The PDK used here is IHP SG13G2 with a modified .lib file: the timing, capacitance and power values were changed, while the .lef, .gds and wire RC files are unchanged. All results below are for the modified .lib, and differ from what the original PDK gives.

--- config.mk ---
export PLATFORM = ihp-sg13g2
export DESIGN_NAME = core_prefetch
export DESIGN_NICKNAME = d
export VERILOG_FILES = /design/src/rtl/core_prefetch.sv
export SDC_FILE = /design/constraint.sdc
export NUM_CORES = 1
export LEC_CHECK = 0
export ABC_AREA = 1
export ABC_CLOCK_PERIOD_IN_PS = 4000
export BUFFER_PORTS_ARGS = -buffer_cell sg13g2_buf_2
export CAP_MARGIN = 20
export CORE_MARGIN = 35
export CORE_UTILIZATION = 45
export DETAILED_ROUTE_END_ITERATION = 16
export GPL_TIMING_DRIVEN = 0
export HOLD_SLACK_MARGIN = 0.03
export LIB_FILES = /design/modified/sg13g2_stdcell_typ_1p20V_25C.lib
export PLACE_DENSITY_LB_ADDON = 0.15
export SYNTH_ARGS = -nofsm -noshare
export SYNTH_HDL_FRONTEND = slang
export SYNTH_SLANG_ARGS = --single-unit
--- constraint.sdc ---
create_clock -name CLK -period 4 [get_ports CLK]
set_clock_uncertainty 0.1 [all_clocks]
set_input_delay 0.2 -clock CLK [delete_from_list [all_inputs] [get_ports CLK]]
set_output_delay 0.2 -clock CLK [all_outputs]
set_load 0.005 [all_outputs]
--- src/rtl/core_prefetch.sv ---
// ============================================================================
// Module   : core_prefetch
// Brief    : Instruction prefetcher; single-outstanding AXI reads into a FIFO.
// Revision : 1.0
// ============================================================================
`default_nettype none

module core_prefetch #(
   parameter int          AXI_AWIDTH = 32,
   parameter int          AXI_DWIDTH = 32,
   parameter int          DEPTH      = 4,
   parameter logic [31:0] RESET_PC   = 32'h0000_0000
) (
   input  logic                          CLK,
   input  logic                          NRST,
   output logic [AXI_AWIDTH-1:0]         AXI_ARADDR,
   output logic                          AXI_ARVALID,
   input  logic                          AXI_ARREADY,
   input  logic [AXI_DWIDTH-1:0]         AXI_RDATA,
   input  logic [1:0]                    AXI_RRESP,
   input  logic                          AXI_RVALID,
   output logic                          AXI_RREADY,
   input  logic                          REDIRECT,
   input  logic [31:0]                   REDIRECT_PC,
   output logic                          INSTR_VALID,
   input  logic                          INSTR_READY,
   output logic [31:0]                   INSTRUCTION,
   output logic [31:0]                   INSTR_PC,
   output logic                          INSTR_ERR,
   output logic [$clog2(DEPTH+1)-1:0]    LEVEL
);

   localparam int LW = $clog2(DEPTH + 1);
   localparam int PW = $clog2(DEPTH);
   localparam logic [LW-1:0] c_depth = LW'(DEPTH);

   typedef enum logic [1:0] {
      S_IDLE = 2'd0,
      S_ADDR = 2'd1,
      S_DATA = 2'd2,
      S_HALT = 2'd3
   } state_t;

   state_t          r_state, w_state_next;
   logic [31:0]     r_fetch_pc, w_fetch_pc_next;
   logic [31:0]     r_ar_addr;
   logic            r_discard;
   logic [LW-1:0]   r_level, w_level_next;
   logic [PW-1:0]   r_wptr, r_rptr;
   logic [31:0]     r_q_instr [DEPTH];
   logic [31:0]     r_q_pc    [DEPTH];
   logic            r_q_err   [DEPTH];

   logic            w_push, w_pop, w_drop, w_r_hs, w_ar_hs;

   assign w_ar_hs = (r_state == S_ADDR) && AXI_ARREADY;
   assign w_r_hs  = (r_state == S_DATA) && AXI_RVALID;
   // A redirect in the same cycle as the response drops it, just like a pending discard.
   assign w_drop  = r_discard | REDIRECT;
   assign w_push  = w_r_hs & ~w_drop;
   assign w_pop   = INSTR_VALID & INSTR_READY & ~REDIRECT;

   assign w_level_next = REDIRECT ? '0 : (r_level + LW'(w_push) - LW'(w_pop));

   always_comb begin
      w_fetch_pc_next = r_fetch_pc;
      if (REDIRECT)
         w_fetch_pc_next = REDIRECT_PC & 32'hFFFF_FFFC;
      else if (w_ar_hs && !r_discard)
         w_fetch_pc_next = r_fetch_pc + 32'd4;
   end

   always_comb begin
      w_state_next = r_state;
      case (r_state)
         S_IDLE: if (REDIRECT || (r_level < c_depth)) w_state_next = S_ADDR;
         S_ADDR: if (AXI_ARREADY) w_state_next = S_DATA;
         S_DATA: begin
            if (AXI_RVALID) begin
               if (w_push && (AXI_RRESP != 2'b00))
                  w_state_next = S_HALT;
               else if (w_level_next < c_depth)
                  w_state_next = S_ADDR;
               else
                  w_state_next = S_IDLE;
            end
         end
         S_HALT: if (REDIRECT) w_state_next = S_IDLE;
         default: w_state_next = S_IDLE;
      endcase
   end

   always_ff @(posedge CLK or negedge NRST) begin
      if (!NRST) begin
         r_state    <= S_IDLE;
         r_fetch_pc <= RESET_PC;
         r_ar_addr  <= RESET_PC;
         r_discard  <= 1'b0;
         r_level    <= '0;
         r_wptr     <= '0;
         r_rptr     <= '0;
      end else begin
         r_state    <= w_state_next;
         r_fetch_pc <= w_fetch_pc_next;
         r_level    <= w_level_next;
         // ARADDR is captured on entry to ADDR so a redirect there cannot disturb it.
         if ((r_state != S_ADDR) && (w_state_next == S_ADDR))
            r_ar_addr <= w_fetch_pc_next;
         if (w_r_hs)
            r_discard <= 1'b0;
         else if (REDIRECT && ((r_state == S_ADDR) || (r_state == S_DATA)))
            r_discard <= 1'b1;
         if (REDIRECT) begin
            r_wptr <= '0;
            r_rptr <= '0;
         end else begin
            if (w_push) r_wptr <= r_wptr + 1'b1;
            if (w_pop)  r_rptr <= r_rptr + 1'b1;
         end
      end
   end

   always_ff @(posedge CLK) begin
      if (w_push) begin
         r_q_instr[r_wptr] <= 32'(AXI_RDATA);
         r_q_pc[r_wptr]    <= r_ar_addr;
         r_q_err[r_wptr]   <= (AXI_RRESP != 2'b00);
      end
   end

   assign AXI_ARADDR  = r_ar_addr[AXI_AWIDTH-1:0];
   assign AXI_ARVALID = (r_state == S_ADDR);
   assign AXI_RREADY  = (r_state == S_DATA);
   assign INSTR_VALID = (r_level != '0);
   assign INSTRUCTION = r_q_instr[r_rptr];
   assign INSTR_PC    = r_q_pc[r_rptr];
   assign INSTR_ERR   = r_q_err[r_rptr];
   assign LEVEL       = r_level;

endmodule

`default_nettype wire

--- ihp-sg13g2_excerpts/config.mk ---
# From ihp-sg13g2/config.mk (excerpt)
# The design's config.mk overrides what is set with ?=.
export DONT_USE_CELLS += \
sg13g2_lgcp_1 \
sg13g2_sighold \
sg13g2_slgcp_1 \
sg13g2_dfrbp_2
export IO_PLACER_V ?= Metal2
export IO_PLACER_H ?= Metal3
export CORE_MARGIN ?= 17.5
export PLACE_DENSITY ?= 0.65
export MIN_ROUTING_LAYER    ?= Metal2
export MAX_ROUTING_LAYER    ?= Metal5
--- ihp-sg13g2_excerpts/tech.lef ---
# From ihp-sg13g2/lef/sg13g2_tech.lef (excerpt)
LAYER Metal1
  TYPE ROUTING ;
  DIRECTION HORIZONTAL ;
  PITCH 0.42 ;
  WIDTH 0.16 ;
END Metal1
LAYER Metal2
  TYPE ROUTING ;
  DIRECTION VERTICAL ;
  PITCH 0.48 ;
  WIDTH 0.20 ;
END Metal2
LAYER Metal3
  TYPE ROUTING ;
  DIRECTION HORIZONTAL ;
  PITCH 0.42 ;
  WIDTH 0.20 ;
END Metal3
LAYER Metal4
  TYPE ROUTING ;
  DIRECTION VERTICAL ;
  PITCH 0.48 ;
  WIDTH 0.20 ;
END Metal4
LAYER Metal5
  TYPE ROUTING ;
  DIRECTION HORIZONTAL ;
  PITCH 0.42 ;
  WIDTH 0.20 ;
END Metal5
# From ihp-sg13g2/lef/sg13g2_stdcell.lef (excerpt)
SITE CoreSite
  CLASS CORE ;
  SIZE 0.48 BY 3.78 ;
END CoreSite
--- ihp-sg13g2_excerpts/setRC.tcl ---
# From ihp-sg13g2/setRC.tcl (excerpt)
# Resistance in kohm and capacitance in pF, per um of wire. Final timing uses extracted values instead.
set_layer_rc -layer Metal2 -resistance 2.53519E-03 -capacitance 1.69121E-04
set_layer_rc -layer Metal3 -resistance 1.54329E-03 -capacitance 1.82832E-04
set_layer_rc -layer Metal4 -resistance 6.31424E-04 -capacitance 1.66454E-04
set_layer_rc -layer Metal5 -resistance 6.84051E-04 -capacitance 8.57431E-05
set_wire_rc -signal -resistance 2.07259E-03 -capacitance 1.73072E-04
set_wire_rc -clock -resistance 2.48603E-03 -capacitance 1.44812E-04
--- ihp-sg13g2_excerpts/modified/cells.lib ---
/* modified .lib: these are not the original PDK's values */
/* Excerpt of the modified library that the flow read. It holds, for a selection of cell families,
   the type with the most instances after synthesis of run 1. Some cells of the worst setup path
   after synthesis of run 1 are included. Some of that path's arcs have their delay table, with only
   the index points near the path's slews and loads. The other tables are samples, cut to their
   first index points. Other cells, attributes and tables are omitted. */
/* /design/modified/sg13g2_stdcell_typ_1p20V_25C.lib (modified) */
library (sg13g2_stdcell_typ_1p20V_25C) {
  delay_model : table_lookup;
  capacitive_load_unit (1,pf);
  leakage_power_unit : "1pW";
  time_unit : "1ns";
  voltage_unit : "1V";
  nom_voltage : 1.2;
  power_lut_template (POWER_7x7ds1) {
    variable_1 : input_transition_time;
    variable_2 : total_output_net_capacitance;
  }
  lu_table_template (TIMING_DELAY_7x7ds1) {
    variable_1 : input_net_transition;
    variable_2 : total_output_net_capacitance;
  }
  power_lut_template (passive_POWER_7x1ds1) {
    variable_1 : input_transition_time;
  }
  cell (sg13g2_a21o_1) {
    area : 12.7008;
    cell_leakage_power : 98.1435;
    pin (X) {
      direction : "output";
      function : "((A1*A2)+B1)";
      timing () {
        related_pin : "A1";
        timing_sense : positive_unate;
        timing_type : combinational;
        cell_rise (TIMING_DELAY_7x7ds1) {
          index_1 ("0.0186, 0.0966");
          index_2 ("0.001, 0.0234");
          values ( \
            "0.157499, 0.295347", \
            "0.227454, 0.365545" \
          );
        }
      }
    }
    pin (A1) {
      direction : "input";
      capacitance : 0.00255453;
    }
    pin (A2) {
      direction : "input";
      capacitance : 0.0026389;
    }
    pin (B1) {
      direction : "input";
      capacitance : 0.00247373;
    }
  }
  cell (sg13g2_and2_1) {
    area : 9.072;
    pin (X) {
      direction : "output";
      function : "(A*B)";
      timing () {
        related_pin : "A";
        timing_sense : positive_unate;
        timing_type : combinational;
        cell_fall (TIMING_DELAY_7x7ds1) {
          index_1 ("0.0186, 0.0966, 0.174");
          index_2 ("0.001, 0.0234, 0.039");
          values ( \
            "0.101485, 0.202136, 0.265", \
            "0.161888, 0.265048, 0.328165", \
            "0.199535, 0.305581, 0.36907" \
          );
        }
      }
    }
    pin (A) {
      direction : "input";
      capacitance : 0.00287309;
    }
    pin (B) {
      direction : "input";
      capacitance : 0.00286582;
    }
  }
  cell (sg13g2_and3_1) {
    area : 12.7008;
    cell_leakage_power : 107.063;
    pin (X) {
      direction : "output";
      function : "(A*B*C)";
    }
    pin (A) {
      direction : "input";
      capacitance : 0.00286536;
    }
    pin (B) {
      direction : "input";
      capacitance : 0.00284128;
    }
    pin (C) {
      direction : "input";
      capacitance : 0.0028504;
    }
  }
  cell (sg13g2_buf_1) {
    area : 7.2576;
    cell_leakage_power : 39.7141;
    pin (X) {
      direction : "output";
      function : "A";
    }
    pin (A) {
      direction : "input";
      capacitance : 0.00190125;
    }
  }
  cell (sg13g2_buf_8) {
    area : 23.5872;
    pin (X) {
      direction : "output";
      function : "A";
      timing () {
        related_pin : "A";
        timing_sense : positive_unate;
        timing_type : combinational;
        cell_rise (TIMING_DELAY_7x7ds1) {
          index_1 ("0.0186, 0.0966, 0.174");
          index_2 ("0.001, 0.1872");
          values ( \
            "0.09051, 0.208512", \
            "0.151759, 0.271666", \
            "0.191607, 0.314695" \
          );
        }
      }
    }
    pin (A) {
      direction : "input";
      capacitance : 0.00719526;
    }
  }
  cell (sg13g2_dfrbpq_1) {
    area : 48.9888;
    cell_leakage_power : 214.417;
    pin (Q) {
      direction : "output";
      function : "IQ";
      timing () {
        related_pin : "CLK";
        timing_sense : non_unate;
        timing_type : rising_edge;
        cell_rise (TIMING_DELAY_7x7ds1) {
          index_1 ("0.0186, 0.0966, 0.174");
          index_2 ("0.001, 0.0234");
          values ( \
            "0.326692, 0.463052", \
            "0.405215, 0.542777", \
            "0.458864, 0.596172" \
          );
        }
      }
    }
    pin (CLK) {
      direction : "input";
      capacitance : 0.00249271;
      internal_power () {
        rise_power (passive_POWER_7x1ds1) {
          index_1 ("0.0186, 0.0966, 0.174");
          values ( \
            "0.0104945, 0.0101275, 0.0101526" \
          );
        }
      }
    }
    pin (D) {
      direction : "input";
      capacitance : 0.00127766;
    }
    pin (RESET_B) {
      direction : "input";
      capacitance : 0.00457799;
    }
    ff (IQ,IQN) {
      clear : "RESET_B'";
      clocked_on : "CLK";
      next_state : "D";
    }
  }
  cell (sg13g2_inv_1) {
    area : 5.4432;
    cell_leakage_power : 28.3514;
    pin (Y) {
      direction : "output";
      function : "!(A)";
    }
    pin (A) {
      direction : "input";
      capacitance : 0.00243733;
    }
  }
  cell (sg13g2_inv_2) {
    area : 7.2576;
    pin (Y) {
      direction : "output";
      function : "!(A)";
      timing () {
        related_pin : "A";
        timing_sense : negative_unate;
        timing_type : combinational;
        cell_rise (TIMING_DELAY_7x7ds1) {
          index_1 ("0.0966, 0.174, 0.3294, 0.6408");
          index_2 ("0.001, 0.0468, 0.078");
          values ( \
            "0.0434259, 0.163464, 0.221489", \
            "0.0533112, 0.206535, 0.271524", \
            "0.0651118, 0.273592, 0.355467", \
            "0.0783845, 0.370305, 0.480986" \
          );
        }
      }
    }
    pin (A) {
      direction : "input";
      capacitance : 0.00482365;
    }
  }
  cell (sg13g2_inv_4) {
    area : 10.8864;
    pin (Y) {
      direction : "output";
      function : "!(A)";
      timing () {
        related_pin : "A";
        timing_sense : negative_unate;
        timing_type : combinational;
        cell_rise (TIMING_DELAY_7x7ds1) {
          index_1 ("0.174, 0.3294");
          index_2 ("0.001, 0.0936");
          values ( \
            "0.0489825, 0.206839", \
            "0.0592813, 0.273729" \
          );
        }
      }
    }
    pin (A) {
      direction : "input";
      capacitance : 0.00953793;
    }
  }
  cell (sg13g2_mux2_1) {
    area : 18.144;
    cell_leakage_power : 177.364;
    pin (X) {
      direction : "output";
      function : "(!S*A0)+(S*A1)";
      timing () {
        related_pin : "A0";
        timing_sense : positive_unate;
        timing_type : combinational;
        cell_rise (TIMING_DELAY_7x7ds1) {
          index_1 ("0.0186, 0.0966, 0.174");
          index_2 ("0.001, 0.0234, 0.039");
          values ( \
            "0.093315, 0.176728, 0.229158", \
            "0.135262, 0.219067, 0.271612", \
            "0.163806, 0.248666, 0.30138" \
          );
        }
      }
    }
    pin (A0) {
      direction : "input";
      capacitance : 0.00236347;
    }
    pin (A1) {
      direction : "input";
      capacitance : 0.00245192;
    }
    pin (S) {
      direction : "input";
      capacitance : 0.00429276;
    }
  }
  cell (sg13g2_nand2_1) {
    area : 7.2576;
    cell_leakage_power : 30.0609;
    pin (Y) {
      direction : "output";
      function : "!(A*B)";
      internal_power () {
        related_pin : "B";
        rise_power (POWER_7x7ds1) {
          index_1 ("0.0186, 0.0966, 0.174");
          index_2 ("0.001, 0.0234, 0.039");
          values ( \
            "0.00199488, 0.00214576, 0.00212052", \
            "0.00183887, 0.00200654, 0.00201186", \
            "0.00195784, 0.00194348, 0.00198143" \
          );
        }
      }
    }
    pin (A) {
      direction : "input";
      capacitance : 0.00331882;
    }
    pin (B) {
      direction : "input";
      capacitance : 0.00342484;
    }
  }
  cell (sg13g2_nand2b_2) {
    area : 14.5152;
    pin (Y) {
      direction : "output";
      function : "!(!A_N*B)";
      timing () {
        related_pin : "A_N";
        timing_sense : positive_unate;
        timing_type : combinational;
        cell_fall (TIMING_DELAY_7x7ds1) {
          index_1 ("0.0966, 0.174");
          index_2 ("0.001, 0.0468");
          values ( \
            "0.130954, 0.242495", \
            "0.158937, 0.271851" \
          );
        }
      }
    }
    pin (A_N) {
      direction : "input";
      capacitance : 0.00252963;
    }
    pin (B) {
      direction : "input";
      capacitance : 0.00645801;
    }
  }
  cell (sg13g2_nand3_1) {
    area : 9.072;
    pin (Y) {
      direction : "output";
      function : "!(A*B*C)";
      timing () {
        related_pin : "A";
        timing_sense : negative_unate;
        timing_type : combinational;
        cell_fall (TIMING_DELAY_7x7ds1) {
          index_1 ("0.0186, 0.0966");
          index_2 ("0.001, 0.0234");
          values ( \
            "0.0470047, 0.19286", \
            "0.07428, 0.232277" \
          );
        }
      }
    }
    pin (A) {
      direction : "input";
      capacitance : 0.00331174;
    }
    pin (B) {
      direction : "input";
      capacitance : 0.00346091;
    }
    pin (C) {
      direction : "input";
      capacitance : 0.00342605;
    }
  }
  cell (sg13g2_nor2_1) {
    area : 7.2576;
    cell_leakage_power : 48.9249;
    pin (Y) {
      direction : "output";
      function : "!(A+B)";
      timing () {
        related_pin : "A";
        timing_sense : negative_unate;
        timing_type : combinational;
        cell_rise (TIMING_DELAY_7x7ds1) {
          index_1 ("0.0186, 0.0966, 0.174");
          index_2 ("0.001, 0.0234");
          values ( \
            "0.0801205, 0.330271", \
            "0.125316, 0.389716", \
            "0.149874, 0.441584" \
          );
        }
      }
    }
    pin (A) {
      direction : "input";
      capacitance : 0.0026758;
    }
    pin (B) {
      direction : "input";
      capacitance : 0.00256877;
    }
  }
  cell (sg13g2_o21ai_1) {
    area : 9.072;
    cell_leakage_power : 72.1848;
    pin (Y) {
      direction : "output";
      function : "!((A1+A2)*B1)";
      timing () {
        related_pin : "A1";
        timing_sense : negative_unate;
        timing_type : combinational;
        cell_rise (TIMING_DELAY_7x7ds1) {
          index_1 ("0.0186, 0.0966, 0.174");
          index_2 ("0.001, 0.0234");
          values ( \
            "0.12232, 0.409237", \
            "0.174487, 0.468539", \
            "0.208408, 0.51929" \
          );
        }
      }
      internal_power () {
        related_pin : "B1";
        rise_power (POWER_7x7ds1) {
          index_1 ("0.0186, 0.0966, 0.174");
          index_2 ("0.001, 0.0234, 0.039");
          values ( \
            "0.00122556, 0.00159721, 0.00159169", \
            "0.00111457, 0.0014264, 0.00145461", \
            "0.00122187, 0.00132172, 0.0014204" \
          );
        }
      }
    }
    pin (A1) {
      direction : "input";
      capacitance : 0.0032704;
    }
    pin (A2) {
      direction : "input";
      capacitance : 0.00324038;
    }
    pin (B1) {
      direction : "input";
      capacitance : 0.00311334;
    }
  }
  cell (sg13g2_or2_1) {
    area : 9.072;
    cell_leakage_power : 73.5328;
    pin (X) {
      direction : "output";
      function : "(A+B)";
      timing () {
        related_pin : "A";
        timing_sense : positive_unate;
        timing_type : combinational;
        cell_rise (TIMING_DELAY_7x7ds1) {
          index_1 ("0.0186, 0.0966, 0.174");
          index_2 ("0.001, 0.0234, 0.039");
          values ( \
            "0.060876, 0.132128, 0.179036", \
            "0.101013, 0.17283, 0.219795", \
            "0.126897, 0.199653, 0.246574" \
          );
        }
      }
    }
    pin (A) {
      direction : "input";
      capacitance : 0.00195031;
    }
    pin (B) {
      direction : "input";
      capacitance : 0.00181472;
    }
  }
  cell (sg13g2_tiehi) {
    area : 7.2576;
    cell_leakage_power : 28.4524;
    pin (L_HI) {
      direction : "output";
      function : "1";
    }
  }
  cell (sg13g2_xnor2_1) {
    area : 14.5152;
    cell_leakage_power : 85.6975;
    pin (Y) {
      direction : "output";
      function : "!(A^B)";
      timing () {
        related_pin : "A";
        timing_sense : non_unate;
        timing_type : combinational;
        cell_rise (TIMING_DELAY_7x7ds1) {
          index_1 ("0.0186, 0.0966");
          index_2 ("0.001, 0.0234, 0.039");
          values ( \
            "0.0815942, 0.279622, 0.414521", \
            "0.122907, 0.327875, 0.463319" \
          );
        }
      }
    }
    pin (A) {
      direction : "input";
      capacitance : 0.0047223;
    }
    pin (B) {
      direction : "input";
      capacitance : 0.00427418;
    }
  }
}
The following results are with the modified .lib, not the original.
# Word level (Yosys, flattened, before mapping)

Memory sizes are Yosys's and may differ from the RTL's.
Cells that the tools add are included.

Output and inout bits: 103
Bits in writable memories: 260
Latch bits: 0
Bits of input ports: 72
Memory bits (read-only): 0
Register bits after elaboration: 74
Logic and storage cells: 61
Memories kept: 3

Memory list:

| name      | depth | bits a word | rd ports | clocked after Yosys merged registers in | write ports | RTL line | source |
|---|---|---|---|---|---|---|---|
| r_q_instr | 4     | 32          | 1        | 0                                       | 1           | 50       | `logic [31:0] r_q_instr [DEPTH];` |
| r_q_pc    | 4     | 32          | 1        | 0                                       | 1           | 51       | `logic [31:0] r_q_pc [DEPTH];` |
| r_q_err   | 4     | 1           | 1        | 0                                       | 1           | 52       | `logic r_q_err [DEPTH];` |

Divide/modulo/power cells: 0
Reduce and logical (&&, ||, !) cells: 15
$add $sub $neg: 5
$lt $le $gt $ge: 2
Shifts and indexed selects: 0
Muxes and demuxes: 18
Bitwise operators: 6
Equality and inequality tests: 5
$mul: 0

Operator list:

| operator              | count |
|---|---|
| $mux 32               | 2 |
| $add 32x3->32 const B | 1 |
| $mux 2                | 9 |
| $pmux 2 s4            | 1 |
| $reduce_bool 2->1     | 4 |
| $logic_and 1x1->1     | 6 |
| $lt 3x3->1 const B    | 2 |
| $mux 1                | 5 |
| $add 2x1->2 const B   | 2 |
| $eq 2x1->1 const B    | 2 |
| $eq 2x2->1 const B    | 2 |
| $add 3x1->3           | 1 |
| $and 1x1->1           | 3 |
| $mux 3                | 1 |
| $reduce_bool 3->1     | 1 |
| $sub 3x1->3           | 1 |
| $logic_not 2->1       | 1 |
| $logic_or 1x1->1      | 2 |
| $ne 2x1->1 const B    | 1 |
| $not 1->1             | 2 |
| $logic_not 1->1       | 1 |
| $or 1x1->1            | 1 |

# Longest topological paths before layout

Gate-level depths: netlist of run 1.

Word-level depth: 13
Depth in mapped cells: 24
Gate-level depth less buffers: 23

# Least setup slack after synthesis of run 1

OpenSTA, ideal clock, no wires.

Kind: reg-to-reg
Start point: register r_state[0]
End point: register r_fetch_pc[25]
Path slack: 0.892 ns
Library setup time: 0.255 ns
Stages on the path, launching flop included: 21
Data arrival time: 2.753 ns
Path through: dfrbpq_1 buf_8 nand4_1 inv_2 nand4_1 inv_2 nand4_1 inv_2 nand4_1 inv_4 nand4_1 inv_2 nand4_1 inv_2 nand4_1 inv_4 nand3_1 nand2b_2 nand2_1 nand2_2 and2_1

Longest elaborated chain between the ends: 5

Ends and longest elaborated chain:

| element                 | RTL line | source |
|---|---|---|
| start, declared         | 44       | `state_t r_state, w_state_next;` |
| start signal, assigned  | 103      | `r_state <= w_state_next;` |
| $eq 2x1->1              | 56       | `assign w_ar_hs = (r_state == S_ADDR) && AXI_ARREADY;` |
| $logic_and 1x1->1       | 56       |  |
| $logic_and 1x1->1       | 69       | `else if (w_ar_hs && !r_discard)` |
| $mux 32                 | 69       |  |
| $mux 32                 | 67       | `if (REDIRECT)` |
| via w_fetch_pc_next[25] | 45       | `logic [31:0] r_fetch_pc, w_fetch_pc_next;` |
| end signal, assigned    | 104      | `r_fetch_pc <= w_fetch_pc_next;` |
| end, declared           | 45       |  |

The timed path passes the listed nets, and every way through them passes these cells.
A chain may end at the register's enable or synchronous reset.

# Final worst setup path of run 1

Start point: register r_rptr[1]
End point: output port INSTRUCTION[6]

Longest elaborated chain between the ends: 1

Ends and longest elaborated chain:

| element                | RTL line | source |
|---|---|---|
| start, declared        | 49       | `logic [PW-1:0] r_wptr, r_rptr;` |
| start signal, assigned | 118      | `if (w_pop) r_rptr <= r_rptr + 1'b1;` |
| $mem_v2 4x32           | --       |  |
| end, declared          | 27       | `output logic [31:0] INSTRUCTION,` |

No other way between the ends.

# The excerpt's cells in the synthesized netlist of run 1

Cells by type:

| cell            | count | area of all instances (sq um) |
|---|---|---|
| o21ai_1         | 566   | 5134.8 |
| nand2_1         | 356   | 2583.7 |
| dfrbpq_1        | 334   | 16362.3 |
| inv_1           | 193   | 1050.5 |
| buf_1           | 110   | 798.3 |
| nor2_1          | 67    | 486.3 |
| nand3_1         | 47    | 426.4 |
| inv_2           | 8     | 58.1 |
| mux2_1          | 6     | 108.9 |
| buf_8           | 3     | 70.8 |
| a21o_1          | 3     | 38.1 |
| or2_1           | 3     | 27.2 |
| nand2b_2        | 2     | 29.0 |
| xnor2_1         | 2     | 29.0 |
| inv_4           | 2     | 21.8 |
| and3_1          | 1     | 12.7 |
| and2_1          | 1     | 9.1 |
| tiehi           | 1     | 7.3 |
| other types (7) | 55    | 540.7 |
| all cells       | 1760  | 27794.8 |

# Worst setup path after synthesis of run 1, arc by arc

OpenSTA, ideal clock, no wires.

Kind: reg-to-reg
Clock arrival at the launching flip-flop: 0.0000 ns

Arc by arc:

| cell     | timing arc | edges        | slew at the input (ns) | output load (pF) | cell delay (ns) |
|---|---|---|---|---|---|
| dfrbpq_1 | CLK to Q   | rise to rise | 0.0000                 | 0.0073           | 0.3463 |
| buf_8    | A to X     | rise to rise | 0.0865                 | 0.0168           | 0.1540 |
| nand4_1  | C to Y     | rise to fall | 0.0408                 | 0.0081           | 0.1531 |
| inv_2    | A to Y     | fall to rise | 0.1381                 | 0.0067           | 0.0659 |
| nand4_1  | A to Y     | rise to fall | 0.0537                 | 0.0114           | 0.1638 |
| inv_2    | A to Y     | fall to rise | 0.1792                 | 0.0067           | 0.0730 |
| nand4_1  | A to Y     | rise to fall | 0.0611                 | 0.0114           | 0.1668 |
| inv_2    | A to Y     | fall to rise | 0.1792                 | 0.0067           | 0.0730 |
| nand4_1  | A to Y     | rise to fall | 0.0611                 | 0.0160           | 0.2073 |
| inv_4    | A to Y     | fall to rise | 0.2283                 | 0.0134           | 0.0764 |
| nand4_1  | A to Y     | rise to fall | 0.0674                 | 0.0114           | 0.1694 |
| inv_2    | A to Y     | fall to rise | 0.1758                 | 0.0067           | 0.0726 |
| nand4_1  | A to Y     | rise to fall | 0.0605                 | 0.0114           | 0.1666 |
| inv_2    | A to Y     | fall to rise | 0.1792                 | 0.0067           | 0.0730 |
| nand4_1  | A to Y     | rise to fall | 0.0611                 | 0.0159           | 0.2068 |
| inv_4    | A to Y     | fall to rise | 0.2278                 | 0.0200           | 0.0888 |
| nand3_1  | A to Y     | rise to fall | 0.0767                 | 0.0091           | 0.1234 |
| nand2b_2 | A_N to Y   | fall to fall | 0.1129                 | 0.0065           | 0.1504 |
| nand2_1  | A to Y     | fall to rise | 0.0501                 | 0.0065           | 0.0527 |
| nand2_2  | A to Y     | rise to fall | 0.0477                 | 0.0061           | 0.0511 |
| and2_1   | A to X     | fall to fall | 0.0387                 | 0.0013           | 0.1183 |

Data arrival time: 2.7529 ns
Required time: 3.6454 ns
Path slack: 0.8925 ns

The following results are with the modified .lib, not the original.
==> flow_summary.toml, run 1 <==
[outcome]
status = "finished, final reports clean"

[placement]
gp_congestion = 0.522
dp_hpwl_um = 54200
placement.io_buffers = 171

[grt]
grt_pass1_vias = 14136
grt_first_pass_wirelength_um = 101000
grt_start_max_net_pins = 9
metal3_usage = 0.145
gr-max-usage-layer = "Metal2"
use_metal2 = 0.196
grt_usage = 0.0854
overflow = 0
grt_use_metal4 = 0.00446
antenna_found_initial = 0

[cts]
root_buffer = "buf_8"
htree_levels = 3
clock_latency_ns = 0.54
clock_path_buffers = 3
clk_pin_slew_ns = 0.04
cts_tree = "built"
numCtsBuffers = 51
clock-sinks = 334

[floorplan]
start_util = 0.456
std_cell_rows = 65
n_tap_cell = 0
core_mm2 = 0.0610
io_pins = 175
die_area_mm2 = 0.101
chipHeight_um = 319
die_w_um = 319

[pwr]
ir_drop_v = 0.00606
power_density_mw_per_mm2 = 253
power_uw = 9040
p_leak_uw = 0.843

[final_layout]
drive_above_1_share = 0.113
num_antenna_cells = 0
nFillCells = 3362
area_growth_pct = 28.4
nets = 2510

[min_path]
hold_path_class = "in2reg"

[sta]
rsz0062_at_grt = "false"
slew_viol_final = 0
fin_crit_sh = 0.936
drv_fanout = 0
period_minus_slack_ns = 3.74
tightest_slew_ns = 0.702
tns_ns = 0
setup-violations-final = 0
fmax_ghz = 0.267
relSlewSlack = 0.720
hold_viol = 0

[detailed_routing]
ant_nets = 0
vias = 13594
wl_per_cell_um = 28.0
vias_per_cell = 5.56
drtIter0Drc = 737
wl_um = 68400
firstDrtPassIters = 4
drc = 0

[synthesis]
synth-seq-cells = 334
yosysUniqueCellTypes = 25
synth-seq-area-share = 0.589
yosys_warnings = 1
syn-instance-count = 1760
syn_avg_cell_area_um2 = 15.8
syn_area_mm2 = 0.0278

[setup_path]
setup.worst_path.start_class = "register"
crit_type = "reg2out"
crit_arrival_ns = 3.44
crit_required_ns = 3.70
cp_max_fo = 8
crit_path_end_kind = "output pin"

[run]
max_cap_viol_count = 0
## timing repair
action	in CTS	in global routing
pin swaps	0	5
resized for setup	6	18
hold buffers	66	0
endpoints found under the setup margin	51	97
setup buffers	0	4
hold endpoints to repair	175	0
## path summary, 6_finish.rpt
| check | from | endpoint | slack [ns] | depth (start not counted) |
|---|---|---|---|---|
| max in group asynchronous | NRST | AXI_ARADDR[12] | 2.45 | 4 |
| worst min register to register | r_fetch_pc[0] | r_fetch_pc[0] | 0.43 | 2 |
| worst max-delay path | r_rptr[1] | INSTRUCTION[6] | 0.26 | 10 |
| worst min-delay path | AXI_RRESP[1] | r_q_err[2] | 0.20 | 4 |
| worst max register to register | r_state[0] | AXI_ARADDR[4] | 0.38 | 23 |
| min in group asynchronous | NRST | AXI_ARADDR[8] | 0.28 | 2 |
## worst max-delay path: stages (launching register included)
cell      delay, ns
dfrbpq_1       0.37
buf_1          0.25
buf_1          0.29
buf_2          0.34
buf_1          0.31
buf_1          0.40
o21ai_1        0.17
inv_1          0.08
o21ai_1        0.11
o21ai_1        0.28
buf_2          0.31
## sequential cells by signal, indices dropped and copies added (netlist names)
signal and cells:
r_discard 1, LEVEL 3, r_q_err 4, r_q_pc 128, r_wptr 2, AXI_ARADDR 32
r_state 2, r_fetch_pc 32, r_rptr 2, r_q_instr 128
## per-layer routing
metal	wire, um	part of all wire	up-vias
Metal4	2470	0.036	0
Metal5	0	0	-
Metal1	-	-	7099
Metal2	34000	0.50	6193
Metal3	32000	0.47	302
## layout make-up
type	count	area, um2	area share
Sequential cell	334	16400	0.459
Inverter	203	1140	0.0319
Multi-Input combinational cell	1103	9370	0.263
Tie cell	260	1890	0.0529
Clock buffer	57	2390	0.0670
Timing Repair Buffer	367	3610	0.101
Buffer	118	920	0.0258
Clock inverter	1	7.26	0.000203
## power by group
part           internal (uW)  switching (uW)  total, uW
Sequential              4900             180       5080
Combinational            588            1230       1820
Clock                   1230             915       2140
Total                   6710            2330       9040
## kinds of logic after synthesis
logic type	share of synthesized area
other cells	0.000261
simple gates	0.146
buf+inv	0.0739
xor+xnor	0.00104
flops	0.589
compound gates	0.186
mux	0.00392
## cells in the final DEF, fill, tap and decap left out, types with 2 or more instances in the layout
cell           synthesis  routed
inv_1                193     190
buf_1                110     222
xnor2_1                2       2
mux2_1                 6       6
buf_2                  6     192
inv_2                  8      11
nor2_1                67      67
nand2b_1              26      26
inv_4                  2       3
buf_8                  3      12
nand3_1               47      47
nand2_2                4       4
nand2_1              356     356
dfrbpq_1             334     333
nand4_1               16      16
o21ai_1              566     566
dlygate4sd3_1          0      66
buf_16                 0      48
or2_1                  3       3
buf_4                  0       2
tiehi                  1     260
a21o_1                 3       3
nand2b_2               2       2
## metrics by stage
step	instance area (um2)	worst slack [ns]	util	cells	hold slack [ns]
floorplan	29700	0.892	-	2019	0.271
global placement	31200	0.483	0.512	2190	0.401
detailed placement	32100	0.146	0.527	2316	0.412
CTS	35600	0.0119	0.584	2440	0.175
global route	35700	0.00763	0.585	2443	0.176
finish	35700	0.255	0.585	2443	0.199
## cell usage after synthesis
| cell type | instances | area (um2) |
|---|---|---|
| dfrbpq_1 | 334 | 16400 |
| nand3_1 | 47 | 426 |
| and2_1 | 1 | 9.07 |
| a21o_1 | 3 | 38.1 |
| mux2_1 | 6 | 109 |
| inv_1 | 193 | 1050 |
| tiehi | 1 | 7.26 |
| nand3b_1 | 1 | 12.7 |
| nand2_1 | 356 | 2580 |
| buf_1 | 110 | 798 |
| a21oi_1 | 1 | 9.07 |
| nand2b_2 | 2 | 29.0 |
| and3_1 | 1 | 12.7 |
| nand2b_1 | 26 | 236 |
| buf_2 | 6 | 54.4 |
| buf_8 | 3 | 70.8 |
| nand2_2 | 4 | 43.5 |
| inv_2 | 8 | 58.1 |
| xnor2_1 | 2 | 29.0 |
| o21ai_1 | 566 | 5130 |
| nand4_1 | 16 | 174 |
| inv_4 | 2 | 21.8 |
| or2_1 | 3 | 27.2 |
| nor2_1 | 67 | 486 |
| nor4_1 | 1 | 10.9 |
No activity file was read; power rests on OpenSTA's default activity.
==> run 2: changes to the inputs <==
--- a/config.mk
+++ b/config.mk
@@ -6,7 +6,7 @@
 export NUM_CORES = 1
 export LEC_CHECK = 0
 export ABC_AREA = 1
-export ABC_CLOCK_PERIOD_IN_PS = 4000
+export ABC_CLOCK_PERIOD_IN_PS = 4800
 export BUFFER_PORTS_ARGS = -buffer_cell sg13g2_buf_2
 export CAP_MARGIN = 20
 export CORE_MARGIN = 35
==> constraint.sdc (replaced) <==
create_clock -name CLK -period 4.8 [get_ports CLK]
set_clock_uncertainty 0.1 [all_clocks]
set_input_delay 0.24 -clock CLK [delete_from_list [all_inputs] [get_ports CLK]]
set_output_delay 0.24 -clock CLK [all_outputs]
set_load 0.005 [all_outputs]
The following results are with the modified .lib, not the original.
==> run 2 against run 1 <==
Net effect:
- hold slack got worse by 0.15 ns
- worst setup slack improved by 0.31 ns
- via count decreased by 0.43%
- flip-flop and latch count unchanged
- total power decreased by 17%
- combinational power decreased by 17%
- highest routed layer unchanged
- clock power decreased by 16%
- critical path depth decreased by 1
- count of clock-buffer cells in the layout unchanged
==> flow_summary.toml, run 2 (synthesis gave the netlist of run 1 again) <==
[outcome]
status = "finished, final reports clean"

[grt]
grt_pass1_vias = 14094
grt_usage = 0.0854
grt_start_max_net_pins = 9
grt_first_pass_wirelength_um = 101000
overflow = 0
antenna_found_initial = 0

[floorplan]
die_area_mm2 = 0.101
start_util = 0.456
chipHeight_um = 319
die_w_um = 319
n_tap_cell = 0
core_mm2 = 0.0610
std_cell_rows = 65
io_pins = 175

[sta]
hold_viol = 0
fmax_ghz = 0.236
setup-violations-final = 0
drv_fanout = 0
relSlewSlack = 0.721
fin_crit_sh = 0.883
period_minus_slack_ns = 4.24
tns_ns = 0
rsz0062_at_grt = "false"
slew_viol_final = 0
tightest_slew_ns = 0.699

[min_path]
hold_path_class = "in2reg"
whs_path_depth = 3
hold_path.startpoint = "REDIRECT_PC[22]"
min_to = "r_fetch_pc[22]"

[cts]
clock-sinks = 334
root_buffer = "buf_8"
clock_latency_ns = 0.54
clock_path_buffers = 3
cts_setup_buffers = 0
numCtsBuffers = 51
htree_levels = 3
clk_pin_slew_ns = 0.04
cts_tree = "built"

[detailed_routing]
wl_metal3_um = 31900
vias = 13535
wl_per_cell_um = 28.1
firstDrtPassIters = 4
drc = 0
wl_metal4_um = 2570
ant_nets = 0
drtIter0Drc = 731
wl_um = 68300
wl_metal2_um = 33800
vias_per_cell = 5.57

[final_layout]
area_growth_pct = 27.7
num_antenna_cells = 0
nets = 2499
drive_above_1_share = 0.105
mostFrequentLayoutCells = "o21ai_1, nand2_1, dfrbpq_1"
layout_commonest_cell = "o21ai_1"
largestRegisters = "r_q_instr x128, r_q_pc x128"
final_area_mm2 = 0.0355
nFillCells = 3383

[pwr]
sw_frac_of_total = 0.258
power_frac_seq = 0.562
total_switching_power_uw = 1940
clock_power_share = 0.238
power_density_mw_per_mm2 = 212
pwr-share-comb = 0.201
p_leak_uw = 0.847
p_int_uw = 5590
ir_drop_v = 0.00509

[setup_path]
rr_endpoint = "AXI_ARADDR[27]"
crit_required_ns = 4.46
rr_worst_depth = 24
r2r_start = "r_state[0]"
crit_arrival_ns = 3.90
setup.worst_path.start_class = "register"
crit_path_end_kind = "output pin"
crit_type = "reg2out"
rrSetupSlack_ns = 0.92
cp_max_fo = 8

[placement]
dp_hpwl_um = 54200
placement.io_buffers = 171
gp_congestion = 0.522
placedInstanceArea_mm2 = 0.0321

[run]
max_cap_viol_count = 0
run 2: cell types whose count changed in the layout (fill, tap and decap cells not counted), sizes merged:
cell         before  now
dlygate4sd3      66   58
buf             476  473
run 2: final cells by class:
class / count / area (um2) / share of cell area
tie: 260 / 1890 / 0.0532
buffer: 119 / 924 / 0.0260
sequential: 334 / 16400 / 0.461
inverter: 203 / 1130 / 0.0319
timing repair buffer: 355 / 3410 / 0.0962
clock inverter: 1 / 7.26 / 0.000205
clock buffer: 57 / 2390 / 0.0673
multi-input combinational: 1103 / 9370 / 0.264
run 2: layer usage:
metal   GRT usage  part of all wire
Metal5          0                 0
Metal4    0.00446             0.038
Metal3      0.145              0.47
Metal2      0.197              0.49
run 2: worst max-delay path, stage by stage, from the launching register on:
cell	delay (ns)
dfrbpq_1	0.37
buf_1	0.26
inv_1	0.31
buf_1	0.37
buf_2	0.38
buf_1	0.29
buf_1	0.44
o21ai_1	0.22
o21ai_1	0.41
buf_2	0.29
run 2: worst max-delay path by stage:
stage | startpoint | endpoint | slack [ns] | depth (start not counted)
after floorplan | r_state[0] | r_fetch_pc[25] | 1.69 | 20
after global placement | r_state[0] | AXI_ARADDR[31] | 1.28 | 21
after detailed placement | REDIRECT | r_q_instr[1][30] | 0.91 | 14
after CTS | r_rptr[0] | INSTRUCTION[26] | 0.27 | 9
after global routing | r_rptr[0] | INSTRUCTION[26] | 0.18 | 9
final | r_rptr[0] | INSTRUCTION[26] | 0.56 | 9
run 2: stage by stage:
step | hold slack, ns | total power [uW] | util | worst slack [ns] | instances
3_3_place_gp | 0.401 | 5730 | 0.512 | 1.28 | 2190
2_1_floorplan | 0.311 | 4980 | - | 1.69 | 2019
5_1_grt | 0.0449 | 7900 | 0.582 | 0.181 | 2432
4_1_cts | 0.0306 | 7590 | 0.582 | 0.275 | 2432
6_report | 0.0507 | 7520 | 0.582 | 0.564 | 2432
3_5_place_dp | 0.412 | 5810 | 0.527 | 0.906 | 2316
run 2: what timing repair did:
action | CTS | global route
resized for setup | 0 | 1
endpoints found under the hold margin | 132 | 0
hold buffers | 58 | 0
setup endpoints to repair | 0 | 1
run 2: power groups by stage:
stage          sequential, uW  combinational, uW  clock (uW)
3_5_place_dp             4280               1540           0
3_3_place_gp             4270               1460           0
4_1_cts                  4230               1560        1800
6_report                 4230               1510        1790
2_1_floorplan            4230                749           0
5_1_grt                  4250               1740        1900
==> run 3: changes to the inputs <==
--- a/config.mk
+++ b/config.mk
@@ -15,7 +15,9 @@
 export GPL_TIMING_DRIVEN = 0
 export HOLD_SLACK_MARGIN = 0.03
 export LIB_FILES = /design/modified/sg13g2_stdcell_typ_1p20V_25C.lib
+export MAX_ROUTING_LAYER = Metal4
 export PLACE_DENSITY_LB_ADDON = 0.15
+export SLEW_MARGIN = 20
 export SYNTH_ARGS = -nofsm -noshare
 export SYNTH_HDL_FRONTEND = slang
 export SYNTH_SLANG_ARGS = --single-unit
The following results are with the modified .lib, not the original.
==> run 3 against run 2 <==
Net effect:
- sequential power barely moved
- total power barely moved
- clock power barely moved
- largest power group unchanged
- final cell count did not move
- global-route usage rose by 3.2 points
- first-iteration DRC count fell by 4.7%
==> flow_summary.toml, run 3 (synthesis gave the netlist of run 1 again) <==
[outcome]
status = "finished, final reports clean"

[cts]
numCtsBuffers = 51
cts_tree = "built"
clk_pin_slew_ns = 0.04
htree_levels = 3
root_buffer = "buf_8"
clock_path_buffers = 3
clock_latency_ns = 0.54
clock-sinks = 334

[floorplan]
io_pins = 175
core_mm2 = 0.0610
start_util = 0.456
die_w_um = 319
std_cell_rows = 65
n_tap_cell = 0
chipHeight_um = 319
die_area_mm2 = 0.101

[grt]
grt_first_pass_wirelength_um = 101000
antenna_found_initial = 0
grt_pass1_vias = 14190
overflow = 0
grt_usage = 0.118
grt_start_max_net_pins = 9

[placement]
dp_hpwl_um = 54200
gp_congestion = 0.642
placement.io_buffers = 171
place_ws_ns = 0.906
placedInstanceArea_mm2 = 0.0321

[final_layout]
drive_above_1_share = 0.105
layout_commonest_cell = "o21ai_1"
final_area_mm2 = 0.0355
fin_util = 0.582
mostFrequentLayoutCells = "o21ai_1, nand2_1, dfrbpq_1"
num_antenna_cells = 0
nets = 2499
area_growth_pct = 27.7
largestRegisters = "r_q_instr x128, r_q_pc x128"

[sta]
slew_viol_final = 0
tns_ns = 0
setup_ws_ns = 0.678
relSlewSlack = 0.721
drv_fanout = 0
setup-violations-final = 0
rsz0062_at_grt = "false"
fmax_ghz = 0.243
tightest_slew_ns = 0.700
period_minus_slack_ns = 4.12
hold_viol = 0
fin_crit_sh = 0.859

[detailed_routing]
drtIter0Drc = 697
vias_per_cell = 5.53
wl_per_cell_um = 28.1
vias = 13460
ant_nets = 0
wl_um = 68300
firstDrtPassIters = 4
drc = 0

[setup_path]
crit_required_ns = 4.46
cp_max_fo = 8
rrSetupSlack_ns = 0.93
crit_type = "reg2out"
setup.worst_path.start_class = "register"
crit_arrival_ns = 3.78
crit_path_end_kind = "output pin"
rr_worst_depth = 24

[min_path]
hold_path_class = "in2reg"
whs_path_depth = 3

[run]
max_cap_viol_count = 0

[pwr]
ir_drop_v = 0.00503
p_leak_uw = 0.847
power_uw = 7520
power_density_mw_per_mm2 = 212
## run 3: cell counts in the layout (fill, tap and decap cells not counted)
Identical to the previous run, type by type.
## run 3: final timing paths
check,from,endpoint
max,r_rptr[0],INSTRUCTION[6]
min,REDIRECT_PC[22],r_fetch_pc[22]
max reg2reg,r_state[0],AXI_ARADDR[27]
min reg2reg,r_fetch_pc[0],r_fetch_pc[0]
max in group asynchronous,NRST,AXI_ARADDR[12]
min in group asynchronous,NRST,AXI_ARADDR[8]
## run 3: final cells by class
type	instances	area (um2)
buffer	119	924
timing repair buffer	355	3410
sequential	334	16400
clock buffer	57	2390
multi-input combinational	1103	9370
inverter	203	1130
fill	3383	25500
tie	260	1890
clock inverter	1	7.26
## run 3: critical path, cell delays in order (launching register included)
cell and delay [ns]:
dfrbpq_1 0.38, buf_1 0.25, inv_1 0.30, buf_1 0.36, buf_2 0.37, buf_1 0.30
buf_1 0.41, o21ai_1 0.26, o21ai_1 0.30, buf_2 0.31
## run 3: what timing repair did
item | 4_1_cts | 5_1_grt
endpoints found under the setup margin | 0 | 1
endpoints found under the hold margin | 132 | 0
hold buffers | 58 | 0
setup buffers | 0 | 0
gates resized for setup | 0 | 1
## run 3: through the flow
stage | hold slack [ns] | std cells
finish | 0.0472 | 2432
global route | 0.0449 | 2432
CTS | 0.0306 | 2432
detailed placement | 0.412 | 2316
global placement | 0.401 | 2190
floorplan | 0.311 | 2019
## run 3: metal layers
metal,up-vias,global-route usage,wire (um)
Metal5,-,-,0
Metal4,0,0.00499,2550
Metal3,278,0.145,31800
Metal2,6104,0.196,34000
Metal1,7078,-,-
## run 3: power breakdown
part / internal [uW] / switching [uW]
registers: 4080 / 145
logic: 482 / 1030
clock network: 1020 / 760
total: 5590 / 1930
